### config.mk
export PLATFORM = ihp-sg13g2
export DESIGN_NAME = iobus_timer_intc
export DESIGN_NICKNAME = d
export VERILOG_FILES = /design/src/rtl/iobus_timer_intc.sv
export SDC_FILE = /design/constraint.sdc
export NUM_CORES = 1
export LEC_CHECK = 0
export ABC_AREA = 1
export BUFFER_PORTS_ARGS = -buffer_cell sg13g2_buf_2
export CORE_UTILIZATION = 40
export DETAILED_ROUTE_END_ITERATION = 10
export PLACE_DENSITY = 0.73
export SYNTH_ARGS = -nofsm -noshare
export SYNTH_HDL_FRONTEND = slang
export SYNTH_SLANG_ARGS = --single-unit
### constraint.sdc
create_clock -name CLK -period 2.8 [get_ports CLK]
set_input_delay 0.84 -clock CLK [delete_from_list [all_inputs] [get_ports CLK]]
set_output_delay 0.84 -clock CLK [all_outputs]
set_load 0.03 [all_outputs]
### src/rtl/iobus_timer_intc.sv
// Memory-mapped down-counter timer with prescaler and a level interrupt (PEND & IE).
// Read data is combinational from the address. There is no backpressure: every write is accepted in one cycle.
module iobus_timer_intc #(
   parameter logic [31:0] BASE_ADDR = 32'h1100_0300
) (
   input  logic        CLK,
   input  logic        RST,
   input  logic [31:0] IOBUS_ADDR,
   input  logic [31:0] IOBUS_OUT,
   input  logic        IOBUS_WR,
   output logic [31:0] IOBUS_IN,
   output logic        INTR
);

   logic        r_en;
   logic        r_ar;
   logic        r_ie;
   logic [31:0] r_reload;
   logic [31:0] r_count;
   logic        r_pend;
   logic [7:0]  r_prescale;
   logic [7:0]  r_ps;

   logic w_sel_ctrl, w_sel_reload, w_sel_count, w_sel_status, w_sel_prescale;
   logic w_wr_ctrl, w_wr_reload, w_wr_count, w_wr_status, w_wr_prescale;
   logic w_tick;
   logic w_expire;

   assign w_sel_ctrl     = (IOBUS_ADDR == BASE_ADDR);
   assign w_sel_reload   = (IOBUS_ADDR == BASE_ADDR + 32'h4);
   assign w_sel_count    = (IOBUS_ADDR == BASE_ADDR + 32'h8);
   assign w_sel_status   = (IOBUS_ADDR == BASE_ADDR + 32'hC);
   assign w_sel_prescale = (IOBUS_ADDR == BASE_ADDR + 32'h10);

   assign w_wr_ctrl     = IOBUS_WR & w_sel_ctrl;
   assign w_wr_reload   = IOBUS_WR & w_sel_reload;
   assign w_wr_count    = IOBUS_WR & w_sel_count;
   assign w_wr_status   = IOBUS_WR & w_sel_status;
   assign w_wr_prescale = IOBUS_WR & w_sel_prescale;

   assign w_tick   = r_en & (r_ps == r_prescale);
   // A COUNT write in the same cycle suppresses the expiry as well as the decrement.
   assign w_expire = w_tick & (r_count == 32'h0) & ~w_wr_count;

   always_ff @(posedge CLK) begin
      if (RST) begin
         r_en <= 1'b0;
         r_ar <= 1'b0;
         r_ie <= 1'b0;
      end else if (w_wr_ctrl) begin
         r_en <= IOBUS_OUT[0];
         r_ar <= IOBUS_OUT[1];
         r_ie <= IOBUS_OUT[2];
      end else if (w_expire && !r_ar) begin
         r_en <= 1'b0;
      end
   end

   always_ff @(posedge CLK) begin
      if (RST) begin
         r_reload   <= 32'h0;
         r_prescale <= 8'h0;
      end else begin
         if (w_wr_reload)   r_reload   <= IOBUS_OUT;
         if (w_wr_prescale) r_prescale <= IOBUS_OUT[7:0];
      end
   end

   always_ff @(posedge CLK) begin
      if (RST) begin
         r_ps <= 8'h0;
      end else if (w_wr_ctrl || !r_en || w_tick) begin
         r_ps <= 8'h0;
      end else begin
         r_ps <= r_ps + 8'h1;
      end
   end

   always_ff @(posedge CLK) begin
      if (RST) begin
         r_count <= 32'h0;
      end else if (w_wr_count) begin
         r_count <= IOBUS_OUT;
      end else if (w_tick) begin
         if (r_count != 32'h0) begin
            r_count <= r_count - 32'h1;
         end else if (r_ar) begin
            r_count <= r_reload;
         end
      end
   end

   // Expiry beats a coincident software clear so an event is never lost.
   always_ff @(posedge CLK) begin
      if (RST) begin
         r_pend <= 1'b0;
      end else if (w_expire) begin
         r_pend <= 1'b1;
      end else if (w_wr_status && IOBUS_OUT[0]) begin
         r_pend <= 1'b0;
      end
   end

   always_comb begin
      IOBUS_IN = 32'h0;
      if (w_sel_ctrl)          IOBUS_IN = {29'h0, r_ie, r_ar, r_en};
      else if (w_sel_reload)   IOBUS_IN = r_reload;
      else if (w_sel_count)    IOBUS_IN = r_count;
      else if (w_sel_status)   IOBUS_IN = {31'h0, r_pend};
      else if (w_sel_prescale) IOBUS_IN = {24'h0, r_prescale};
   end

   assign INTR = r_pend & r_ie;

endmodule

==> impl_metrics.ini, run 1 <==
[place]
portBuffers = 99
post_dp_cell_area_sq_um = 11600
gp_congestion = 0.494
dp_hpwl_mm = 18.4

[detailed_routing]
drt_first_pass_iters = 4
routed_wl_mm = 23.8
avgViaCountPerCell = 5.46
wl_per_cell_um = 22.7
ant_nets = 0
dr.first_iter.drc_count = 295
via_count = 5727
drc = 0

[timing]
holdWs_ns = 0.308
fmax_mhz = 345
fin_crit_ns = 2.90
tightest_slew_ns = 0.445
rsz0062_at_grt = true
setup_viol = 31
relSlewSlack_pct = 82.2
fanout_violations = 1
timing.final.ws_setup_ns = -0.0975
maxSlewViolCount = 0
fin_crit_sh_pct = 103
worst_clock_skew_ns = 0.00659
hold_violations = 0

[synthesis]
synth_common_cells = nand2_1, o21ai_1, inv_1
synthCells = 772
synth_ff_type = dfrbpq_1
synth_seq_cells = 84
synthMostInstantiatedCell = nand2_1
yosys.area.top_type = dfrbpq_1
ys.warnings.count = 1
ys_types = 28
yosys-top-cells-area = dfrbpq_1, nand2_1, o21ai_1
synth_top_area_share_pct = 42.2
synth_area_sq_um = 9760
syn_avg_cell_area_sq_um = 12.6
yosysSeqAreaShare_pct = 42.2

[die]
die_x_um = 191
core_sq_um = 23500
start_util_pct = 41.5
fp.dieH_um = 191
ios = 100
taps = 0
placementRows = 40
dieArea_sq_um = 36600

[outcome]
status = complete, but fails checks
violations = fanout limit, setup timing

[final_layout]
nets = 1106
n_fill_cell = 1388
num_antenna_cells = 0
final_area_sq_um = 13100
area_growth_pct = 33.8
fin_util_pct = 55.5
drive_gt1_share_pct = 16.6

[clocking]
cts_buffers = 17
cts_tree = done
clock_path_buffers = 2
clock_sinks = 84
insertion_delay_ns = 0.30
h-tree-depth = 4
clk_pin_slew_ns = 0.03
ctsRootBufferMaster = buf_8

[global_route]
grt_pass1_vias = 5791
grt.overflow.total = 0
antenna_found_initial = 0
grt_max_degree = 17
grt_first_pass_wirelength_mm = 37.0
grt_use_total_pct = 8.82

[run]
max_cap_viol_count = 0

[worst_setup_path]
worstRegToRegCells = 15
required_ns = 1.96
r2r_start = r_count[0]$_SDFFE_PP0P_
worstReg2RegEnd = r_count[25]$_SDFFE_PP0P_
end_kind = primary output
critPathMaxFanout = 8
reg2reg_slack_ns = 0.35
critPathLaunchType = input pin
arrival_ns = 2.06
crit_type = in2out
cp-endpoint = IOBUS_IN[3]
cp-startpoint = IOBUS_ADDR[27]

[worst_hold_path]
hold_path_class = reg2reg
worstHoldPathCells = 1

[power_and_ir_drop]
p_per_area_nw_per_um2 = 229
vdd_ir_drop_max_v = 0.00637
leakage_nw = 721
## power breakdown
group	internal [W]	total [W]	switching, W
Sequential	0.00162	0.00162	0.000000000000169
Clock	0.000868	0.00127	0.000406
Combinational	0.0000405	0.0000949	0.0000543
Total	0.00253	0.00299	0.000460
## cells by family (layout without fill, tap and decap cells)
| group | after synthesis | after routing | share of synthesized area (%) |
|---|---|---|---|
| xor+xnor | 11 | 11 | 1.64 |
| other cells | 1 | 84 | 0.0744 |
| compound gates | 216 | 216 | 20.4 |
| buf+inv | 145 | 339 | 9.82 |
| flops | 84 | 84 | 42.2 |
| simple gates | 315 | 315 | 25.9 |
## critical path, cell delays in order
cell,delay [ns]
buf_16,0.06
nor4_2,0.16
and4_1,0.21
nand2_2,0.08
nor4_2,0.13
nand2_2,0.09
buf_4,0.10
inv_4,0.05
buf_16,0.08
a22oi_1,0.05
o21ai_1,0.06
buf_4,0.14
## stage by stage
stage / std cells / TNS (ns) / setup WS, ns / total power (W)
2_1_floorplan: 855 / 0 / 0.00184 / 0.00167
3_3_place_gp: 998 / -4.40 / -0.208 / 0.00172
3_5_place_dp: 998 / -5.44 / -0.251 / 0.00172
4_1_cts: 1048 / -1.12 / -0.0821 / 0.00300
5_1_grt: 1049 / -6.01 / -0.223 / 0.00307
6_report: 1049 / -1.89 / -0.0975 / 0.00299
## worst min path at each step
stage / startpoint / to
5_1_grt: r_count[8]$_SDFFE_PP0P_ / r_count[8]$_SDFFE_PP0P_
6_report: r_ps[0]$_SDFF_PP0_ / r_ps[0]$_SDFF_PP0_
2_1_floorplan: r_ps[0]$_SDFF_PP0_ / r_ps[0]$_SDFF_PP0_
4_1_cts: r_ps[0]$_SDFF_PP0_ / r_ps[0]$_SDFF_PP0_
3_5_place_dp: r_ps[0]$_SDFF_PP0_ / r_ps[0]$_SDFF_PP0_
3_3_place_gp: r_reload[0]$_SDFFE_PP0P_ / r_reload[0]$_SDFFE_PP0P_
## timing repair
action	4_1_cts	5_1_grt
setup endpoints to repair	32	42
gates resized for setup	36	20
pin swaps	7	6
endpoints found under the hold margin	0	0
hold buffers	0	0
setup buffers	33	7
## area by class of cell
class	count	area, sq um	share of cell area (%)
clock inverters	12	65.3	0.500
tie cells	84	610	4.67
inverters	107	599	4.59
clock buffers	17	749	5.74
multi-input cells	542	4820	36.9
flip-flops and latches	84	4120	31.5
repair buffers	203	2100	16.1
## registers in the layout, indices dropped and copies added, names as in the netlist
register	count
r_ar	1
r_reload	32
r_ie	1
r_prescale	8
r_pend	1
r_ps	8
r_count	32
r_en	1
## cell usage in the layout, fill, tap and decap left out, types with 2 or more instances in the layout
master / netlist / final
nor2_1: 71 / 71
nor3_1: 21 / 19
buf_16: 0 / 22
a21o_1: 4 / 4
and2_1: 2 / 2
o21ai_1: 115 / 115
nand2_2: 1 / 19
a21oi_1: 86 / 85
nor4_2: 0 / 5
nor4_1: 10 / 5
nand4_1: 10 / 10
buf_1: 28 / 81
xor2_1: 5 / 5
nor2b_1: 7 / 6
nand3_1: 27 / 27
nor3_2: 3 / 5
buf_2: 1 / 102
buf_8: 3 / 13
a22oi_1: 11 / 11
dfrbpq_1: 84 / 84
xnor2_1: 6 / 6
tiehi: 1 / 84
nand2b_1: 8 / 8
inv_4: 1 / 3
nand2_1: 152 / 134
inv_1: 106 / 116
buf_4: 6 / 2
## routing by layer
layer	global-route usage, %	up-vias	wire length [um]
Metal3	14.0	163	10600
Metal5	0	-	37
Metal4	0.110	7	901
Metal1	-	3065	-
Metal2	22.0	2492	12300
(Power assumes the default switching activity.)
==> run 2: changes to the inputs <==
- PLACE_DENSITY: 0.73 -> 0.71
==> impl_metrics.ini, run 2 (synthesis results as in run 1) <==
[timing]
fin_crit_ns = 2.93
relSlewSlack_pct = 81.8
fin_crit_sh_pct = 105
setup_viol = 32
hold_violations = 0
worst_clock_skew_ns = 0.0147
tightest_slew_ns = 0.456
fmax_mhz = 341
setup_tns_ns = -1.91
timing.final.ws_setup_ns = -0.129
fanout_violations = 1
maxSlewViolCount = 0
rsz0062_at_grt = true

[clocking]
h-tree-depth = 4
insertion_delay_ns = 0.31
ctsRootBufferMaster = buf_8
cts_buffers = 17
cts_hold_buf = 0
clock_sinks = 84
clock_path_buffers = 2
clk_pin_slew_ns = 0.03
cts_tree = done

[die]
start_util_pct = 41.5
ios = 100
die_x_um = 191
dieArea_sq_um = 36600
taps = 0
placementRows = 40
core_sq_um = 23500
fp.dieH_um = 191

[power_and_ir_drop]
vdd_ir_drop_max_v = 0.00514
leakage_nw = 732
p_per_area_nw_per_um2 = 233
p_total_w = 0.00299

[worst_setup_path]
cp-endpoint = IOBUS_IN[1]
path_cells = buf_2, nor4_2, and4_1, nand2_2, nor4_2, nand2_2, buf_8, inv_8, buf_1, buf_8, a22oi_1, nand2_2, buf_8
end_kind = primary output
path_delay_family = simple AND/OR/NAND/NOR gates
slowest_stage = and4_1
arrival_ns = 2.09
critPathMaxStageDelay_ns = 0.21
r2r_start = r_count[0]$_SDFFE_PP0P_
crit_type = in2out
path_buf_inv = 6
required_ns = 1.96
critPathMaxFanout = 3
worstRegToRegCells = 14
reg2reg_slack_ns = 0.45
worstReg2RegEnd = r_count[24]$_SDFFE_PP0P_
cp-startpoint = IOBUS_ADDR[31]
crit_cells = 13
critPathLaunchType = input pin

[final_layout]
drive_gt1_share_pct = 15.0
layout_commonest_cell = nand2_1
nets = 1099
num_antenna_cells = 0
top_regs = r_count (32), r_reload (32)
n_fill_cell = 1385
final_cell_mix = nand2_1, inv_1, o21ai_1
area_growth_pct = 31.6

[place]
portBuffers = 99
dp_hpwl_mm = 18.2
gp_congestion = 0.501

[global_route]
metal2_usage_pct = 19.5
grt_use_total_pct = 8.49
grt_first_pass_wirelength_mm = 35.8
gr-usage-metal4_pct = 0
grt_pass1_vias = 5768
grt_max_degree = 17
metal3_usage_pct = 14.9
grt.overflow.total = 0
antenna_found_initial = 0
busiest_layer = Metal2

[worst_hold_path]
hold_path_class = reg2reg

[detailed_routing]
routed_wl_mm = 22.9
via_count = 5544
drt_first_pass_iters = 5
ant_nets = 0
drc = 0
wl_per_cell_um = 21.9
dr.first_iter.drc_count = 218
avgViaCountPerCell = 5.32

[run]
max_cap_viol_count = 0

[outcome]
violations = fanout limit, setup timing
status = complete, but fails checks
## run 2: how the worst min path moves through the flow
stage	endpoint	depth (start not counted)	startpoint	slack (ns)
CTS	r_ps[0]$_SDFF_PP0_	1	r_ps[0]$_SDFF_PP0_	0.30
finish	r_ps[0]$_SDFF_PP0_	1	r_ps[0]$_SDFF_PP0_	0.30
floorplan	r_ps[0]$_SDFF_PP0_	1	r_ps[0]$_SDFF_PP0_	0.27
detailed placement	r_ps[0]$_SDFF_PP0_	1	r_ps[0]$_SDFF_PP0_	0.29
global route	r_ps[0]$_SDFF_PP0_	1	r_ps[0]$_SDFF_PP0_	0.33
global placement	r_ps[0]$_SDFF_PP0_	1	r_ps[0]$_SDFF_PP0_	0.29
## run 2: metrics by stage
step | cell area [sq um] | hold slack [ns] | setup WS, ns | util [%] | instances
after global routing | 12800 | 0.329 | -0.229 | 54.6 | 1042
after global placement | 11600 | 0.290 | -0.147 | 49.5 | 1005
after CTS | 12700 | 0.298 | -0.0703 | 54.2 | 1040
after detailed placement | 11600 | 0.290 | -0.168 | 49.5 | 1005
after floorplan | 10400 | 0.269 | 0.00184 | - | 855
final | 12800 | 0.296 | -0.129 | 54.6 | 1042
## run 2: final cells by class
cell class	count	area [sq um]	share of cell area, %
clock buffers	17	749	5.83
clock inverters	12	65.3	0.509
inverters	107	608	4.73
multi-input cells	542	4760	37.0
flip-flops and latches	84	4120	32.0
tie cells	84	610	4.75
repair buffers	196	1940	15.1
## run 2: power by group
group,internal (W),switching (W)
Clock,0.000868,0.000404
Combinational,0.0000374,0.0000530
Sequential,0.00162,0.000000000000156
Total,0.00253,0.000458
## run 2: routing by layer
layer   up-vias  wire length [um]  part of all wire, %
Metal1     3035                 -                    -
Metal2     2423             11500                   50
Metal3       84             11000                   48
Metal4        2               380                  1.7
Metal5        -                 4                0.017
## run 2: timing repair
item	4_1_cts	5_1_grt
setup endpoints to repair	32	32
pin swaps	7	6
setup buffers	6	4
resized for setup	28	13
==> run 3: changes to the inputs <==
- ABC_AREA: 1 -> unset
- PLACE_DENSITY: 0.71 -> 0.7
==> impl_metrics.ini, run 3 <==
[timing]
setup_tns_ns = -4.71
holdWs_ns = 0.309
rsz0062_at_grt = true
fin_crit_sh_pct = 106
setup_viol = 32
hold_violations = 0
fanout_violations = 1
timing.final.ws_setup_ns = -0.171
fmax_mhz = 337
worst_clock_skew_ns = 0.0188
tightest_slew_ns = 0.533
relSlewSlack_pct = 78.7
fin_crit_ns = 2.97
maxSlewViolCount = 0

[power_and_ir_drop]
p_per_area_nw_per_um2 = 233
leakage_nw = 791
vdd_ir_drop_max_v = 0.0117
comb_power_share_pct = 3.3
internal-power_w = 0.00253
clkPwrFrac_pct = 42.6
pwr-share-seq_pct = 54.1
switching_power_w = 0.000467
swShare_pct = 15.6

[clocking]
ctsRootBufferMaster = buf_8
cts_buffers = 17
clock_path_buffers = 2
clk_pin_slew_ns = 0.03
insertion_delay_ns = 0.31
clock_sinks = 84
cts_tree = done
cts_hold_buf = 0
h-tree-depth = 4

[final_layout]
multi_input_area_sq_um = 5050
drive_gt1_share_pct = 16.3
nets = 1000
num_antenna_cells = 0
layout_commonest_cell = nand2_1
area_growth_pct = 28.7
final_cell_mix = nand2_1, a21oi_1, buf_1
top_regs = r_count (32), r_reload (32)
seqCellArea_sq_um = 4120
n_fill_cell = 1435

[global_route]
grt_max_degree = 17
antenna_found_initial = 0
grt_use_total_pct = 8.55
grt_first_pass_wirelength_mm = 36.6
grt.overflow.total = 0
busiest_layer = Metal2
metal3_usage_pct = 13.8
grt_pass1_vias = 5712
gr-usage-metal4_pct = 0.120
metal2_usage_pct = 21.0

[synthesis]
ys.warnings.count = 1
synth_top_area_share_pct = 41.2
synth_ff_type = dfrbpq_1
synthCells = 692
synthMostInstantiatedCell = nand2_1
yosysSeqAreaShare_pct = 41.2
yosys-top-cells-area = dfrbpq_1, a21oi_1, nand2_1
synth_common_cells = nand2_1, a21oi_1, dfrbpq_1
synth_area_sq_um = 9990
ys_types = 35
syn_avg_cell_area_sq_um = 14.4
yosys.area.top_type = dfrbpq_1
synth_seq_cells = 84

[worst_setup_path]
required_ns = 1.96
critPathMaxFanout = 7
path_delay_family = simple AND/OR/NAND/NOR gates
end_kind = primary output
path_cells = buf_16, or4_1, nor4_2, nand4_1, buf_4, nor4_2, buf_4, buf_8, a22oi_1, inv_1, buf_8
arrival_ns = 2.13
path_buf_inv = 6
slowest_stage = or4_1
critPathLaunchType = input pin
crit_type = in2out
critPathMaxStageDelay_ns = 0.21

[outcome]
status = complete, but fails checks
violations = fanout limit, setup timing

[die]
taps = 0
ios = 100
core_sq_um = 24400
placementRows = 41
start_util_pct = 40.9
fp.dieH_um = 193
dieArea_sq_um = 37300
die_x_um = 193

[place]
portBuffers = 99
dp_slack_ns = -0.195
gp_congestion = 0.497
dp_hpwl_mm = 18.6

[run]
max_cap_viol_count = 0

[detailed_routing]
drt_first_pass_iters = 5
via_count = 5551
drc = 0
dr.first_iter.drc_count = 288
wl_per_cell_um = 25.0
routed_wl_mm = 23.6
ant_nets = 0
avgViaCountPerCell = 5.89

[worst_hold_path]
hold_path_class = reg2reg
[run 3: through the flow]
stage | utilization (%) | cell area (sq um) | cells | power [W]
after floorplan | - | 10600 | 775 | 0.00168
after global placement | 47.9 | 11700 | 912 | 0.00173
after detailed placement | 47.9 | 11700 | 912 | 0.00173
after CTS | 52.5 | 12800 | 942 | 0.00301
after global routing | 52.7 | 12900 | 943 | 0.00308
final | 52.7 | 12900 | 943 | 0.00300
[run 3: power by group through the flow]
stage / clock [W] / sequential [W] / combinational [W]
global route: 0.00135 / 0.00162 / 0.000110
floorplan: 0 / 0.00164 / 0.0000375
detailed placement: 0 / 0.00164 / 0.0000930
CTS: 0.00129 / 0.00162 / 0.0000966
finish: 0.00128 / 0.00162 / 0.0000993
global placement: 0 / 0.00164 / 0.0000923
[run 3: final cells by class]
| type | count | share of cell area [%] |
|---|---|---|
| Multi-Input combinational cell | 510 | 39.3 |
| Sequential cell | 84 | 32.0 |
| Timing Repair Buffer | 202 | 16.2 |
| Clock buffer | 17 | 5.83 |
| Tie cell | 84 | 4.74 |
| Inverter | 34 | 1.45 |
| Clock inverter | 12 | 0.508 |
[run 3: final timing paths]
check | start | end | slack (ns) | depth (start not counted)
max reg2reg | r_count[23]$_SDFFE_PP0P_ | r_count[1]$_SDFFE_PP0P_ | 0.88 | 8
min reg2reg | r_reload[10]$_SDFFE_PP0P_ | r_reload[10]$_SDFFE_PP0P_ | 0.31 | 2
min | r_reload[10]$_SDFFE_PP0P_ | r_reload[10]$_SDFFE_PP0P_ | 0.31 | 2
max | IOBUS_ADDR[25] | IOBUS_IN[10] | -0.17 | 11
[run 3: worst register-to-register path, delay by kind of cell (launching register included)]
kind,cells,stage delay (ns)
DFF,1,0.22
buffers and inverters,2,0.36
and+or+nand+nor,3,0.82
AOI/OAI and AO/OA,3,0.41
[run 3: cells by family (layout without fill, tap and decap cells)]
kind of cell	after synthesis	in the layout	synth area share, %
AOI/OAI and AO/OA	189	189	18.2
and+or+nand+nor	293	293	27.9
muxes	5	5	0.909
other	1	84	0.0727
xor gates and xnor gates	23	23	3.34
buffers and inverters	97	265	8.32
DFF	84	84	41.2
[run 3: timing repair]
action,CTS,global route
setup endpoints to repair,32,32
resized for setup,36,5
hold endpoints to repair,0,0
pin swaps,9,1
cloned,0,0
setup buffers,1,1
[run 3: metal layers]
metal | routed length, um | up-vias
Metal1 | - | 2911
Metal5 | 19 | -
Metal3 | 10600 | 137
Metal2 | 12300 | 2501
Metal4 | 745 | 2
